### src/rtl/traffic_light_monitor.sv
// Passive checker on four junction light buses: latches the first fault, counts faulting cycles.
// Latency: faults are flagged on the same edge that samples the offending lights. Backpressure: none.
// TLM_SAFE_OVERRIDE_EN adds force_red, held high in SYNC and while a fault is latched.
module traffic_light_monitor #(
    parameter int CNT_W      = 8,
    parameter int MIN_YELLOW = 3,
    parameter int MAX_YELLOW = 5,
    parameter int MAX_GREEN  = 10,
    parameter int MAX_RED    = 30
) (
    input  logic             clk,
    input  logic             rst,
    input  logic [2:0]       light_M1,
    input  logic [2:0]       light_M2,
    input  logic [2:0]       light_MT,
    input  logic [2:0]       light_S,
    input  logic             clr_fault,
    output logic             armed,
    output logic             fault,
    output logic [2:0]       fault_code,
    output logic [1:0]       fault_road,
    output logic [CNT_W-1:0] fault_count
`ifdef TLM_SAFE_OVERRIDE_EN
    ,
    output logic             force_red
`endif
);

    localparam logic [2:0] LT_R = 3'b100;
    localparam logic [2:0] LT_Y = 3'b010;
    localparam logic [2:0] LT_G = 3'b001;

    localparam logic [2:0] C_NONE   = 3'd0;
    localparam logic [2:0] C_ENC    = 3'd1;
    localparam logic [2:0] C_CONF   = 3'd2;
    localparam logic [2:0] C_SEQ    = 3'd3;
    localparam logic [2:0] C_YSHORT = 3'd4;
    localparam logic [2:0] C_YLONG  = 3'd5;
    localparam logic [2:0] C_GLONG  = 3'd6;
    localparam logic [2:0] C_STARVE = 3'd7;

    localparam logic [1:0] ST_SYNC  = 2'd0;
    localparam logic [1:0] ST_ARMED = 2'd1;
    localparam logic [1:0] ST_FAULT = 2'd2;

    localparam logic [CNT_W-1:0] CNT_ONE  = CNT_W'(1);
    localparam logic [CNT_W-1:0] CNT_MAX  = {CNT_W{1'b1}};
    localparam logic [CNT_W-1:0] MIN_Y_C  = CNT_W'(MIN_YELLOW);
    localparam logic [CNT_W-1:0] MAX_Y_C  = CNT_W'(MAX_YELLOW);
    localparam logic [CNT_W-1:0] MAX_G_C  = CNT_W'(MAX_GREEN);
    localparam logic [CNT_W-1:0] MAX_R_C  = CNT_W'(MAX_RED);

    function automatic logic is_legal(input logic [2:0] l);
        return (l == LT_R) || (l == LT_Y) || (l == LT_G);
    endfunction

    function automatic logic step_ok(input logic [2:0] p, input logic [2:0] c);
        return (p == c) || (p == LT_R && c == LT_G) || (p == LT_G && c == LT_Y) ||
               (p == LT_Y && c == LT_R);
    endfunction

    logic [1:0]                  state_q;
    logic [3:0][2:0]             cur;
    logic [3:0][2:0]             prev_q;
    logic [3:0][CNT_W-1:0]       cnt_q;
    logic [3:0]                  partial_q;
    logic [3:0][2:0]             road_code;
    logic [2:0]                  best_code;
    logic [1:0]                  best_road;
    logic                        s_conflict;
    logic                        mt_conflict;
    logic                        all_legal;
    logic                        checking;
    logic                        fault_any;

    // Index 0..3 follows the tie-break order M1, M2, MT, S.
    assign cur = {light_S, light_MT, light_M2, light_M1};

    assign s_conflict  = (cur[3] != LT_R) &&
                         ((cur[0] != LT_R) || (cur[1] != LT_R) || (cur[2] != LT_R));
    assign mt_conflict = (cur[2] == LT_G) && (cur[1] == LT_G);
    assign all_legal   = is_legal(cur[0]) && is_legal(cur[1]) &&
                         is_legal(cur[2]) && is_legal(cur[3]);
    assign checking    = (state_q != ST_SYNC);

    always_comb begin
        for (int r = 0; r < 4; r++) begin
            road_code[r] = C_NONE;
            if (!is_legal(cur[r])) begin
                road_code[r] = C_ENC;
            end else if ((r == 3 && s_conflict) || (r == 2 && mt_conflict)) begin
                road_code[r] = C_CONF;
            // An illegal previous sample has no defined phase, so order is not judged against it.
            end else if (is_legal(prev_q[r]) && !step_ok(prev_q[r], cur[r])) begin
                road_code[r] = C_SEQ;
            end else if (prev_q[r] == LT_Y && cur[r] == LT_R &&
                         cnt_q[r] < MIN_Y_C && !partial_q[r]) begin
                road_code[r] = C_YSHORT;
            end else if (prev_q[r] == cur[r] && cur[r] == LT_Y && cnt_q[r] >= MAX_Y_C) begin
                road_code[r] = C_YLONG;
            end else if (prev_q[r] == cur[r] && cur[r] == LT_G && cnt_q[r] >= MAX_G_C) begin
                road_code[r] = C_GLONG;
            end else if (prev_q[r] == cur[r] && cur[r] == LT_R && cnt_q[r] >= MAX_R_C) begin
                road_code[r] = C_STARVE;
            end
        end
    end

    always_comb begin
        best_code = C_NONE;
        best_road = 2'd0;
        for (int r = 0; r < 4; r++) begin
            if (road_code[r] != C_NONE && (best_code == C_NONE || road_code[r] < best_code)) begin
                best_code = road_code[r];
                best_road = 2'(r);
            end
        end
    end

    assign fault_any = checking && (best_code != C_NONE);

    // While unsynchronised every road restarts as a partial phase of length 1.
    always_ff @(posedge clk or posedge rst) begin
        if (rst) begin
            prev_q    <= '0;
            cnt_q     <= '0;
            partial_q <= '0;
        end else begin
            for (int r = 0; r < 4; r++) begin
                prev_q[r] <= cur[r];
                if (!checking) begin
                    cnt_q[r]     <= CNT_ONE;
                    partial_q[r] <= 1'b1;
                end else if (cur[r] != prev_q[r]) begin
                    cnt_q[r]     <= CNT_ONE;
                    partial_q[r] <= 1'b0;
                end else if (cnt_q[r] != CNT_MAX) begin
                    cnt_q[r] <= cnt_q[r] + CNT_ONE;
                end
            end
        end
    end

    always_ff @(posedge clk or posedge rst) begin
        if (rst) begin
            state_q     <= ST_SYNC;
            fault_code  <= C_NONE;
            fault_road  <= 2'd0;
            fault_count <= '0;
        end else begin
            if (fault_any && fault_count != CNT_MAX) begin
                fault_count <= fault_count + CNT_ONE;
            end
            case (state_q)
                ST_SYNC: begin
                    if (all_legal) begin
                        state_q <= ST_ARMED;
                    end
                end
                ST_ARMED: begin
                    if (fault_any) begin
                        state_q    <= ST_FAULT;
                        fault_code <= best_code;
                        fault_road <= best_road;
                    end
                end
                ST_FAULT: begin
                    // A fault arriving with the clear is captured fresh rather than dropped.
                    if (clr_fault) begin
                        if (fault_any) begin
                            fault_code <= best_code;
                            fault_road <= best_road;
                        end else begin
                            state_q    <= ST_ARMED;
                            fault_code <= C_NONE;
                            fault_road <= 2'd0;
                        end
                    end
                end
                default: state_q <= ST_SYNC;
            endcase
        end
    end

    assign armed = (state_q != ST_SYNC);
    assign fault = (state_q == ST_FAULT);

`ifdef TLM_SAFE_OVERRIDE_EN
    assign force_red = (state_q == ST_FAULT) || (state_q == ST_SYNC);
`endif

endmodule

### config.mk
export PLATFORM = ihp-sg13g2
export DESIGN_NAME = traffic_light_monitor
export DESIGN_NICKNAME = d
export VERILOG_FILES = /design/src/rtl/traffic_light_monitor.sv
export SDC_FILE = /design/constraint.sdc
export NUM_CORES = 1
export LEC_CHECK = 0
export BUFFER_PORTS_ARGS = -buffer_cell sg13g2_buf_2
export CAP_MARGIN = 10
export CORE_ASPECT_RATIO = 1.25
export CORE_MARGIN = 25
export CORE_UTILIZATION = 63
export DETAILED_ROUTE_END_ITERATION = 8
export HOLD_SLACK_MARGIN = 0.06
export PLACE_DENSITY_LB_ADDON = 0.08
export SYNTH_ARGS = -nofsm -noshare
export SYNTH_HDL_FRONTEND = slang
export SYNTH_SLANG_ARGS = --single-unit
### constraint.sdc
create_clock -name clk -period 6.4 [get_ports clk]
set_clock_uncertainty 0.05 [all_clocks]
set_input_delay 0.32 -clock clk [delete_from_list [all_inputs] [get_ports clk]]
set_output_delay 0.32 -clock clk [all_outputs]
set_load 0.05 [all_outputs]
== Word-level counts from Yosys, hierarchy flattened ==
Cells that the tools add are included.

* Div/mod/pow operators: 0
* Reduce and logical (&&, ||, !) cells: 112
* Shift-type cells: 0
* Bitwise gates (word level): 0
* Multipliers: 0
* Mux-type cells: 66
* $lt $le $gt $ge: 19
* $add $sub $neg: 5
* Equal/unequal tests: 55

{| class="wikitable"
|+ Operators by type and width
! cell !! number
|-
| $mux 3 || 33
|-
| $mux 8 || 12
|-
| $logic_and 1x1->1 || 58
|-
| $add 8x1->8 const B || 5
|-
| $ne 8x8->1 const B || 5
|-
| $logic_or 1x1->1 || 33
|-
| $ge 8x3->1 const B || 4
|-
| $ge 8x4->1 const B || 4
|-
| $ge 8x5->1 const B || 4
|-
| $lt 8x2->1 const B || 4
|-
| $eq 3x1->1 const B || 8
|-
| $eq 3x2->1 const B || 8
|-
| $eq 3x3->1 const B || 8
|-
| $mux 2 || 9
|-
| $reduce_bool 3->1 || 5
|-
| $eq 3x3->1 || 4
|-
| $ne 3x1->1 const B || 4
|-
| $ne 3x3->1 || 4
|-
| $ne 3x3->1 const B || 4
|-
| $logic_not 3->1 || 3
|-
| $lt 3x3->1 || 3
|-
| $mux 1 || 9
|-
| $logic_not 1->1 || 8
|-
| $ne 2x1->1 const B || 4
|-
| other kinds (10) || 14
|}

* ROM bits: 0
* Memories kept: 0
* Register bits: 63
* Bits in latches: 0
* Bits in writable memories: 0
* Input bits: 15

== Longest topological paths before layout ==
Gate-level depths: netlist (run 1).

* Depth in word-level cells: 28
* Mapped depth: 21
* Depth with buffers taken out: 16

== Worst setup path before layout (run 1) ==
Ideal clock, no wire load.

* Path kind: in2reg
* Start point: in light_M1[1]
* End point: reg fault_code[0]
* Buffers on the path: 4
* Data arrival time: 2.669 ns
* Library setup time: 0.123 ns
* Path slack: 3.558 ns
* Cell stages on the path: 19
* Cells stage by stage: buf_4 > mux2_1 > a221oi_1 > or3_1 > buf_8 > nand4_1 > a22oi_1 > a21oi_2 > a221oi_1 > nor3_1 > o21ai_1 > buf_4 > a21oi_2 > a221oi_1 > o21ai_1 > nand2b_2 > a22oi_1 > buf_2 > mux2_1

* Word-level cells in the longest chain between the ends: 28

{| class="wikitable"
|+ RTL lines
! item !! RTL line !! source
|-
| from (decl) || 13 || <nowiki>input logic [2:0] light_M1,</nowiki>
|-
| $eq 3x3->1 (tied with other cells) || -- ||
|-
| $logic_and 1x1->1 (on tied branches) || 103, 58 ||
|-
| $logic_and 1x1->1 or $logic_or 1x1->1 (tied branches) || 103, 58 ||
|-
| $mux 3 or $logic_or 1x1->1 (tied branches) || 103, 58 ||
|-
| $mux 3 or $logic_or 1x1->1 (tied branches) || 101, 58 ||
|-
| $mux 3 or $logic_not 1->1 (tied branches) || 99, 94 ||
|-
| $mux 3 or $logic_and 1x1->1 (tied branches) || 96, 94 ||
|-
| $mux 3 || 94 || <nowiki>end else if (is_legal(prev_q[r]) && !step_ok(prev_q[r], cur[r])) begin</nowiki>
|-
| [12 not listed] || -- ||
|-
| $logic_or 1x1->1 || 113 || <nowiki>if (road_code[r] != C_NONE && (best_code == C_NONE || road_code[r] < best_code)) begin</nowiki>
|-
| $logic_and 1x1->1 || 113 ||
|-
| $mux 3 * || 113 ||
|-
| $reduce_bool 3->1 || 120 || <nowiki>assign fault_any = checking && (best_code != C_NONE);</nowiki>
|-
| $logic_and 1x1->1 || 120 ||
|-
| $mux 3 || 170 || <nowiki>if (fault_any) begin</nowiki>
|-
| $mux 3 || 169 || <nowiki>if (clr_fault) begin</nowiki>
|-
| $pmux 3 s2 || 154 || <nowiki>case (state_q)</nowiki>
|-
| to (signal assigned) || 163 || <nowiki>fault_code <= best_code;</nowiki>
|-
| to (signal assigned) || 171 || <nowiki>fault_code <= best_code;</nowiki>
|-
| to (decl) || 20 || <nowiki>output logic [2:0] fault_code,</nowiki>
|}

Every way passes the cells marked *; elsewhere a longest branch is shown, timed or not. The select of a mux whose other input is x is not followed.
A chain may end at the register's enable or synchronous reset.

== Final worst setup path (run 1) ==
* Start point: in light_M2[2]
* End point: reg fault_road[1]

* Word-level cells in the longest chain between the ends: 26

{| class="wikitable"
|+ RTL lines
! item !! RTL line !! source
|-
| from (decl) || 14 || <nowiki>input logic [2:0] light_M2,</nowiki>
|-
| $eq 3x3->1 (tied with other cells) || -- ||
|-
| $logic_and 1x1->1 (on tied branches) || 103, 58 ||
|-
| $logic_and 1x1->1 or $logic_or 1x1->1 (tied branches) || 103, 58 ||
|-
| $mux 3 or $logic_or 1x1->1 (tied branches) || 103, 58 ||
|-
| $mux 3 or $logic_or 1x1->1 (tied branches) || 101, 58 ||
|-
| $mux 3 or $logic_not 1->1 (tied branches) || 99, 94 ||
|-
| $mux 3 or $logic_and 1x1->1 (tied branches) || 96, 94 ||
|-
| $mux 3 || 94 ||
|-
| [10 not listed] || -- ||
|-
| $logic_or 1x1->1 || 113 ||
|-
| $logic_and 1x1->1 || 113 ||
|-
| $mux 3 || 113 ||
|-
| $reduce_bool 3->1 || 120 ||
|-
| $logic_and 1x1->1 || 120 ||
|-
| $mux 2 || 170 ||
|-
| $mux 2 || 169 ||
|-
| $pmux 2 s2 || 154 ||
|-
| to (signal assigned) || 164 || <nowiki>fault_road <= best_road;</nowiki>
|-
| to (signal assigned) || 172 || <nowiki>fault_road <= best_road;</nowiki>
|-
| to (decl) || 21 || <nowiki>output logic [1:0] fault_road,</nowiki>
|}

Several ways; a longest one is shown, not always the timed one. The select of a mux whose other input is x is not followed.

==> impl_metrics.py, run 1 <==
metrics = {
    "status": {
        "outcome": "complete, but fails checks",
        "failed_checks": "max-fanout violations",
    },
    "worst_setup_path": {
        "setup.worst_path.start": "light_M2[2]",
        "crit_type": "in2reg",
        "rrSetupSlack_ns": 2.83,
        "worstRegToRegCells": 16,
        "r2r_start": "cnt_q[10]",
        "critPathSlowestCell": "a221oi_1",
        "worstPathArrival_ns": 3.94,
        "crit_top_cell": "o21ai_1",
        "path_cells": "dlygate4sd3_1, buf_2, nand2b_1, nor4_1, a22oi_1, o21ai_1, and2_1, o21ai_1, a221oi_1, a21oi_1, or3_1, o21ai_1, a21oi_2, a221oi_1, o21ai_1, nand2b_2, a22oi_1, mux2_1",
        "reg2reg_to": "fault_road[1]",
        "cpPeakStageDelay_ns": 0.45,
        "cp-endpoint": "fault_road[1]",
        "critPathBufInv": 2,
        "required_ns": 6.56,
        "worstSetupEndpointType": "flip-flop",
        "crit_cells": 18,
        "critPathMaxFanout": 8,
        "cpLargestDelayFamily": "compound AO/OA/AOI/OAI gates",
        "crit_path_start_kind": "primary input",
    },
    "power_and_ir_drop": {
        "vdd_ir_drop_max_mv": 5.70,
        "power.density_nw_per_um2": 139,
        "power.leakage_uw": 0.293,
    },
    "clock_network": {
        "cts_hold_buf": 4,
        "clock_sinks": 63,
        "htree_levels": 4,
        "cts.path.max_buffers": 2,
        "clkLatencyLatePin_ns": 0.33,
        "cts_tree": "built",
        "clkTransAtPathRegs_ns": 0.03,
        "cts_buffers": 17,
        "clock-root-buffer": "buf_4",
        "cts_setup_buffers": 0,
        "cts_resized": 0,
    },
    "yosys": {
        "ys_seq_area_share_pct": 37.7,
        "synth_area_leaders": "dfrbpq_1, o21ai_1, nand2_1, nor2_1, a21oi_1",
        "synth_compound_area_share_pct": 15.1,
        "synth_top_area_share_pct": 37.7,
        "synth-xor-area-share_pct": 5.49,
        "synth_area_um2": 8190,
        "synth_simple_gate_area_share_pct": 33.2,
        "netlist_instances": 587,
        "synth_comb_area_leader": "simple AND/OR/NAND/NOR gates",
        "syn_nets": 602,
        "ys_seq_elements": 63,
        "yosys-mux-area-fraction_pct": 1.77,
        "synth_cell_types": 33,
        "ys_warn_count": 1,
        "syn_area_per_cell_um2": 14.0,
        "synth_top_cell_by_area": "dfrbpq_1",
    },
    "global_routing": {
        "grt-busiest-layer": "Metal2",
        "grt_max_degree": 17,
        "grt_overflow": 0,
        "grtUsagemetal2_pct": 19.8,
        "grt_pass1_wl_mm": 23.9,
        "grt_use_metal3_pct": 10.5,
        "grt_usage_pct": 7.34,
        "metal4_usage_pct": 0.289,
        "grt_pass1_vias": 4093,
        "antenna_found_initial": 0,
    },
    "placed_design": {
        "place.gp.congestion": 0.483,
        "place_area_um2": 8190,
        "io_buffers": 29,
        "place_hpwl_mm": 10.8,
    },
    "detailed_routing": {
        "num_vias": 4188,
        "drt_iter0_drc": 273,
        "drc_errors": 0,
        "route.metal4.wl_um": 555,
        "ant_nets": 0,
        "route.metal3.wl_mm": 5.91,
        "wl_per_cell_um": 22.8,
        "via_per_inst": 6.77,
        "drt-total-wl_mm": 14.1,
        "wl_metal2_mm": 7.66,
        "drt_pre_antenna_iters": 4,
    },
    "floorplan": {
        "die_area_um2": 27000,
        "fp.dieW_um": 152,
        "tap_cells": 0,
        "core-area_um2": 12600,
        "pin_count": 30,
        "rows": 33,
        "initial_core_util_pct": 64.9,
        "fp.dieH_um": 178,
    },
    "layout": {
        "layout_common_cells": "dfrbpq_1, nand2_1, nor2_1",
        "final_layout_size_suffix_gt1_share_pct": 8.40,
        "finalNetCount": 635,
        "seq_area_um2": 3090,
        "syn_to_final_growth_pct": 5.96,
        "fin_area_um2": 8680,
        "diodes": 0,
        "multi_input_area_um2": 4560,
        "final_common_cell": "dfrbpq_1",
        "n_fill_cell": 637,
    },
    "sta": {
        "tns_ns": 0,
        "rsz0062_at_grt": "false",
        "fin_crit_ns": 3.78,
        "drv_slew": 0,
        "hold_viol": 0,
        "fin_crit_sh_pct": 59.1,
        "max-slew-margin-rel_pct": 79.1,
        "setup_viol": 0,
        "tightest_slew_ns": 0.524,
        "drv_fanout": 1,
        "fmax_mhz": 264,
    },
    "job": {
        "drv_cap": 0,
    },
    "hold_path": {
        "min_path_type": "in2reg",
    },
}
[per-stage QoR]
step                instances  hold WS (ns)  setup WS [ns]  power (µW)  utilization, %
floorplan                 587         0.222           3.56         843               -
global placement          595         0.233           2.87         902            64.8
detailed placement        595         0.231           2.67         909            64.8
CTS                       617        0.0637           2.74        1210            68.5
global route              619        0.0862           2.30        1260            68.7
finish                    619         0.101           2.62        1210            68.7
[per-layer routing]
| metal | vias to the layer above | part of all wire, % |
|---|---|---|
| Metal5 | - | 0 |
| Metal4 | 0 | 3.9 |
| Metal3 | 114 | 42 |
| Metal2 | 1916 | 54 |
| Metal1 | 2158 | - |
[cell type report]
cell class	instances	share of cell area, %
inverter	26	1.63
clock buffer	17	4.51
clock inverter	1	0.0627
timing repair buffer	54	5.75
multi-input combinational	458	52.5
sequential	63	35.5
[Yosys cell counts]
cell type	n
a21o_1	14
a21oi_1	35
a21oi_2	2
a221oi_1	11
a22oi_1	12
and2_1	28
and3_1	7
and4_1	7
buf_1	19
buf_2	13
buf_4	4
buf_8	4
dfrbpq_1	63
inv_1	26
mux2_1	8
nand2_1	52
nand2b_1	16
nand2b_2	2
nand3_1	26
nand3b_1	8
nand4_1	24
nor2_1	51
nor2_2	1
nor2b_1	19
nor3_1	26
nor4_1	5
nor4_2	1
o21ai_1	47
or2_1	17
or3_1	5
or4_1	3
xnor2_1	11
xor2_1	20
[power breakdown]
group	internal [µW]	switching (µW)	total, µW
Sequential	606	33.6	639
Clock	188	111	299
Combinational	99.7	168	267
Total	894	312	1210
[how the worst min path moves through the flow]
stage / startpoint / to / slack [ns] / cells after the start
global placement: fault_count[3] / fault_count[3] / 0.23 / 1
floorplan: cnt_q[0] / cnt_q[0] / 0.22 / 1
CTS: light_M2[2] / prev_q[5] / 0.06 / 1
finish: light_M1[1] / prev_q[1] / 0.10 / 1
detailed placement: fault_count[2] / fault_count[2] / 0.23 / 1
global route: light_M1[1] / prev_q[1] / 0.09 / 1
[registers in the layout, indices dropped and copies added, names as in the netlist]
name	flops
cnt_q	32
prev_q	12
fault_count	8
partial_q	4
fault_code	3
fault_road	2
state_q	2
[logic make-up (layout without fill, tap and decap cells)]
family                 after synthesis  after routing
buffers and inverters               66             98
XOR/XNOR                            31             31
flip-flops                          63             63
AO/OA/AOI/OAI                      121            121
AND/OR/NAND/NOR                    298            298
multiplexers                         8              8
[worst register-to-register path, stage by stage (launching register included)]
cell	delay, ns
dfrbpq_1	0.25
nand4_1	0.14
a221oi_1	0.21
a22oi_1	0.19
o21ai_1	0.12
and2_1	0.16
o21ai_1	0.08
a221oi_1	0.45
a21oi_1	0.19
or3_1	0.17
o21ai_1	0.29
a21oi_2	0.14
a221oi_1	0.20
o21ai_1	0.14
nand2b_2	0.18
a22oi_1	0.26
mux2_1	0.23
No activity file was read; power rests on OpenSTA's default activity.
==> run 2: changes to the inputs <==
--- a/config.mk
+++ b/config.mk
@@ -9,7 +9,7 @@
 export CAP_MARGIN = 10
 export CORE_ASPECT_RATIO = 1.25
 export CORE_MARGIN = 25
-export CORE_UTILIZATION = 63
+export CORE_UTILIZATION = 62
 export DETAILED_ROUTE_END_ITERATION = 8
 export HOLD_SLACK_MARGIN = 0.06
 export PLACE_DENSITY_LB_ADDON = 0.08
==> constraint.sdc (replaced) <==
create_clock -name clk -period 3.5 [get_ports clk]
set_clock_uncertainty 0.05 [all_clocks]
set_input_delay 0.175 -clock clk [delete_from_list [all_inputs] [get_ports clk]]
set_output_delay 0.175 -clock clk [all_outputs]
set_load 0.05 [all_outputs]
==> impl_metrics.py, run 2 (same netlist as run 1, synthesis figures left out) <==
metrics = {
    "power_and_ir_drop": {
        "power.leakage_uw": 0.285,
        "swShare_pct": 26.0,
        "power_frac_clock_pct": 24.9,
        "p_int_uw": 1640,
        "power.density_nw_per_um2": 249,
        "comb_power_share_pct": 22.3,
        "vdd_ir_drop_max_mv": 4.16,
        "p_switching_uw": 576,
        "p_seq_share_pct": 52.7,
    },
    "clock_network": {
        "clock_sinks": 63,
        "cts_tree": "built",
        "clkTransAtPathRegs_ns": 0.03,
        "htree_levels": 4,
        "clock-root-buffer": "buf_4",
        "clkLatencyLatePin_ns": 0.33,
        "cts_buffers": 17,
        "cts.path.max_buffers": 2,
    },
    "layout": {
        "top_register": "cnt_q",
        "largest_reg_flops": 32,
        "syn_to_final_growth_pct": 8.79,
        "final_layout_size_suffix_gt1_share_pct": 8.75,
        "reg.largest.list": "cnt_q: 32 flops, prev_q: 12 flops, fault_count: 8 flops",
        "fin_area_um2": 8910,
        "utilization_pct": 69.9,
        "diodes": 0,
        "finalNetCount": 656,
        "final_common_cell": "dfrbpq_1",
        "layout_common_cells": "dfrbpq_1, nand2_1, nor2_1",
    },
    "detailed_routing": {
        "drc_errors": 0,
        "maxUsedRoutingLayer": "Metal4",
        "num_vias": 4267,
        "drt_iter0_drc": 265,
        "via_per_inst": 6.67,
        "route.metal3.wl_mm": 5.80,
        "ant_nets": 0,
        "route.metal4.wl_um": 801,
        "drt_pre_antenna_iters": 5,
        "wl_metal2_mm": 8.00,
        "wl_per_cell_um": 22.8,
        "drt-total-wl_mm": 14.6,
    },
    "worst_setup_path": {
        "critPathMaxFanout": 7,
        "crit_path_start_kind": "primary input",
        "worstPathArrival_ns": 3.50,
        "required_ns": 3.67,
        "worstRegToRegCells": 19,
        "worstSetupEndpointType": "flip-flop",
        "crit_type": "in2reg",
    },
    "sta": {
        "max-slew-margin-rel_pct": 85.4,
        "tightest_slew_ns": 0.366,
        "drv_fanout": 1,
        "drv_slew": 0,
        "hold_viol": 0,
        "fin_crit_ns": 3.34,
        "fmax_mhz": 300,
        "fin_crit_sh_pct": 95.4,
        "setup_viol": 0,
    },
    "floorplan": {
        "pin_count": 30,
        "fp.dieH_um": 179,
        "rows": 33,
        "initial_core_util_pct": 64.2,
        "die_area_um2": 27300,
        "fp.dieW_um": 153,
        "core-area_um2": 12800,
        "tap_cells": 0,
    },
    "placed_design": {
        "io_buffers": 29,
        "place.gp.congestion": 0.481,
        "place_hpwl_mm": 11.1,
        "place_area_um2": 8220,
    },
    "global_routing": {
        "grt_max_degree": 17,
        "antenna_found_initial": 0,
        "grt_overflow": 0,
        "grt_usage_pct": 7.50,
        "grt_pass1_vias": 4063,
        "grt_pass1_wl_mm": 24.2,
    },
    "status": {
        "outcome": "complete, but fails checks",
        "failed_checks": "max-fanout violations",
    },
    "job": {
        "drv_cap": 0,
    },
    "hold_path": {
        "min_path_type": "in2async",
    },
}
-- run 2: cell types whose count changed in the layout (fill, tap and decap cells not counted), sizes merged --
cell and delta:
dlygate4sd3 +7, buf +14
-- run 2: power by group through the flow --
stage | clock (µW) | sequential, µW | combinational (µW)
2_1_floorplan | 0 | 1240 | 302
3_3_place_gp | 0 | 1170 | 478
3_5_place_dp | 0 | 1180 | 486
4_1_cts | 564 | 1170 | 497
5_1_grt | 597 | 1180 | 542
6_report | 553 | 1170 | 495
-- run 2: metrics by stage --
stage               hold WS [ns]  worst slack [ns]  std cells  setup TNS, ns  total power, µW
floorplan                  0.157             0.803        587              0             1540
global placement           0.227             0.230        599              0             1650
detailed placement         0.230            0.0746        599              0             1660
CTS                       0.0853            0.0449        630              0             2230
global route              0.0832          -0.00255        640       -0.00255             2320
finish                    0.0957             0.162        640              0             2220
-- run 2: layout make-up --
cell class / count / area [µm²]
Clock buffer: 17 / 392
Clock inverter: 1 / 5.44
Fill cell: 646 / 3840
Inverter: 26 / 142
Multi-Input combinational cell: 458 / 4570
Sequential cell: 63 / 3090
Timing Repair Buffer: 75 / 720
-- run 2: what timing repair did --
action,CTS,global route
setup buffers,0,10
resized for setup,0,1
hold buffers,13,0
setup endpoints to repair,0,11
hold endpoints to repair,14,0
-- run 2: worst paths after layout --
path	start	end	slack [ns]
max in group asynchronous	rst	partial_q[3]	2.59
max	light_M2[0]	fault_count[6]	0.16
max reg2reg	prev_q[4]	fault_count[6]	0.27
min in group clk	fault_count[3]	fault_count[3]	0.24
min reg2reg	fault_count[3]	fault_count[3]	0.24
min	rst	cnt_q[0]	0.1
-- run 2: layer usage --
layer | global-route usage (%) | vias to the layer above
Metal4 | 0.288 | 0
Metal2 | 21.1 | 1926
Metal1 | - | 2194
Metal3 | 10.0 | 147
Metal5 | 0 | -
-- run 2: critical path, cell delays in order --
cell,delay [ns]
dlygate4sd3_1,0.36
buf_2,0.10
buf_1,0.13
o21ai_1,0.14
o21ai_1,0.07
a221oi_1,0.19
and3_1,0.23
nand4_1,0.11
buf_2,0.11
a22oi_1,0.15
a21oi_2,0.16
or2_1,0.15
a22oi_1,0.09
o21ai_1,0.12
buf_2,0.12
o21ai_1,0.15
a21oi_1,0.11
or4_1,0.20
nand2b_2,0.09
buf_1,0.17
and4_1,0.21
mux2_1,0.17
==> run 3: changes to the inputs <==
--- a/config.mk
+++ b/config.mk
@@ -9,7 +9,7 @@
 export CAP_MARGIN = 10
 export CORE_ASPECT_RATIO = 1.25
 export CORE_MARGIN = 25
-export CORE_UTILIZATION = 62
+export CORE_UTILIZATION = 35
 export DETAILED_ROUTE_END_ITERATION = 8
 export HOLD_SLACK_MARGIN = 0.06
 export PLACE_DENSITY_LB_ADDON = 0.08
==> impl_metrics.py, run 3 (same netlist as run 1, synthesis figures left out) <==
metrics = {
    "sta": {
        "max-slew-margin-rel_pct": 85.9,
        "fmax_mhz": 309,
        "drv_slew": 0,
        "drv_fanout": 1,
        "setup_viol": 0,
        "tightest_slew_ns": 0.353,
        "tns_ns": 0,
        "fin_crit_ns": 3.24,
        "hold_viol": 0,
        "setup_ws_ns": 0.261,
        "fin_crit_sh_pct": 92.5,
    },
    "floorplan": {
        "rows": 44,
        "pin_count": 30,
        "tap_cells": 0,
        "initial_core_util_pct": 36.1,
        "core-area_um2": 22700,
        "fp.dieH_um": 221,
        "die_area_um2": 41300,
        "fp.dieW_um": 187,
    },
    "worst_setup_path": {
        "required_ns": 3.62,
        "worstRegToRegCells": 17,
        "crit_type": "in2reg",
        "cpLargestDelayFamily": "simple AND/OR/NAND/NOR gates",
        "critPathMaxFanout": 8,
        "critPathBufInv": 6,
        "critPathSlowestCell": "dlygate4sd3_1",
        "path_cells": "dlygate4sd3_1, buf_2, buf_1, nor2_1, and2_1, nand4_1, and3_1, a21oi_1, a21oi_1, a221oi_1, buf_1, o21ai_1, a22oi_1, o21ai_1, buf_8, o21ai_1, a21oi_1, or4_1, nand2b_2, buf_1, and4_1, mux2_1",
        "worstPathArrival_ns": 3.36,
        "cpPeakStageDelay_ns": 0.36,
        "crit_cells": 22,
        "crit_path_start_kind": "primary input",
        "worstSetupEndpointType": "flip-flop",
    },
    "layout": {
        "top_register": "cnt_q",
        "diodes": 0,
        "finalNetCount": 648,
        "final_layout_size_suffix_gt1_share_pct": 8.70,
        "reg.largest.list": "cnt_q: 32 flops, prev_q: 12 flops, fault_count: 8 flops",
        "final_common_cell": "dfrbpq_1",
        "syn_to_final_growth_pct": 12.0,
        "largest_reg_flops": 32,
        "layout_common_cells": "dfrbpq_1, nand2_1, nor2_1",
    },
    "detailed_routing": {
        "wl_per_cell_um": 24.0,
        "via_per_inst": 6.52,
        "ant_nets": 0,
        "drt_iter0_drc": 200,
        "drt-total-wl_mm": 15.2,
        "num_vias": 4122,
        "drc_errors": 0,
        "drt_pre_antenna_iters": 4,
    },
    "global_routing": {
        "grt_pass1_vias": 4180,
        "antenna_found_initial": 0,
        "metal4_usage_pct": 0.0971,
        "grtUsagemetal2_pct": 13.1,
        "grt-busiest-layer": "Metal2",
        "grt_pass1_wl_mm": 25.1,
        "grt_max_degree": 17,
        "grt_use_metal3_pct": 8.07,
        "grt_overflow": 0,
        "grt_usage_pct": 5.19,
    },
    "hold_path": {
        "min_path_cells": 2,
        "min_path_type": "in2reg",
    },
    "clock_network": {
        "clkLatencyLatePin_ns": 0.30,
        "cts_buffers": 17,
        "cts_resized": 0,
        "cts_tree": "built",
        "htree_levels": 4,
        "cts.path.max_buffers": 2,
        "clock-root-buffer": "buf_8",
        "clock_sinks": 63,
        "clkTransAtPathRegs_ns": 0.03,
    },
    "placed_design": {
        "place_hpwl_mm": 11.7,
        "io_buffers": 29,
        "place.gp.congestion": 0.474,
        "pre_cts_slack_ns": 0.0820,
    },
    "status": {
        "outcome": "complete, but fails checks",
        "failed_checks": "max-fanout violations",
    },
    "power_and_ir_drop": {
        "vdd_ir_drop_max_mv": 3.28,
        "power.leakage_uw": 0.886,
        "total_power_uw": 2620,
        "power.density_nw_per_um2": 286,
    },
    "job": {
        "drv_cap": 0,
    },
}
run 3: per-layer routing:
layer,wire (µm),share of wire (%)
Metal4,405,2.7
Metal3,6500,43
Metal5,0,0
Metal2,8290,55
run 3: final cells by class:
cell class	instances	area [µm²]
multi-input combinational	458	4560
clock buffer	17	749
timing repair buffer	67	637
fill	1461	13500
inverter	26	142
sequential	63	3090
clock inverter	1	5.44
run 3: power breakdown:
part	switching [µW]	total [µW]	internal (µW)
clock	258	942	683
sequential	64.5	1170	1110
combinational	311	507	196
run 3: per-stage QoR:
| stage | cell area (µm²) | hold WS, ns | instances | utilization, % |
|---|---|---|---|---|
| finish | 9180 | 0.0880 | 632 | 40.5 |
| CTS | 9090 | 0.0624 | 625 | 40.1 |
| floorplan | 8190 | 0.157 | 587 | - |
| global placement | 8220 | 0.237 | 600 | 36.3 |
| global route | 9180 | 0.0687 | 632 | 40.5 |
| detailed placement | 8220 | 0.236 | 600 | 36.3 |
run 3: worst register-to-register path, stage by stage (launching register included):
cell      delay (ns)
dfrbpq_1        0.22
nor4_1          0.25
nand3b_1        0.13
and4_1          0.13
nand3b_1        0.24
a22oi_1         0.24
or2_1           0.16
nor2_1          0.05
a221oi_1        0.23
a22oi_1         0.17
nand2b_2        0.17
a21oi_2         0.08
a221oi_1        0.08
o21ai_1         0.17
nand2b_2        0.16
buf_1           0.16
and4_1          0.21
mux2_1          0.17
run 3: worst paths after layout:
kind	start	to	slack, ns
max in group asynchronous	rst	prev_q[7]	2.46
min in group asynchronous	rst	fault_count[7]	0.13
max reg2reg	cnt_q[6]	fault_count[6]	0.32
min	light_M2[1]	prev_q[4]	0.09
min reg2reg	fault_count[3]	fault_count[3]	0.24
max	light_M2[0]	fault_count[6]	0.26
run 3: repair_timing:
action / CTS / global route
hold buffers: 7 / 0
setup buffers: 0 / 7
hold endpoints to repair: 7 / 0
endpoints found under the setup margin: 0 / 12
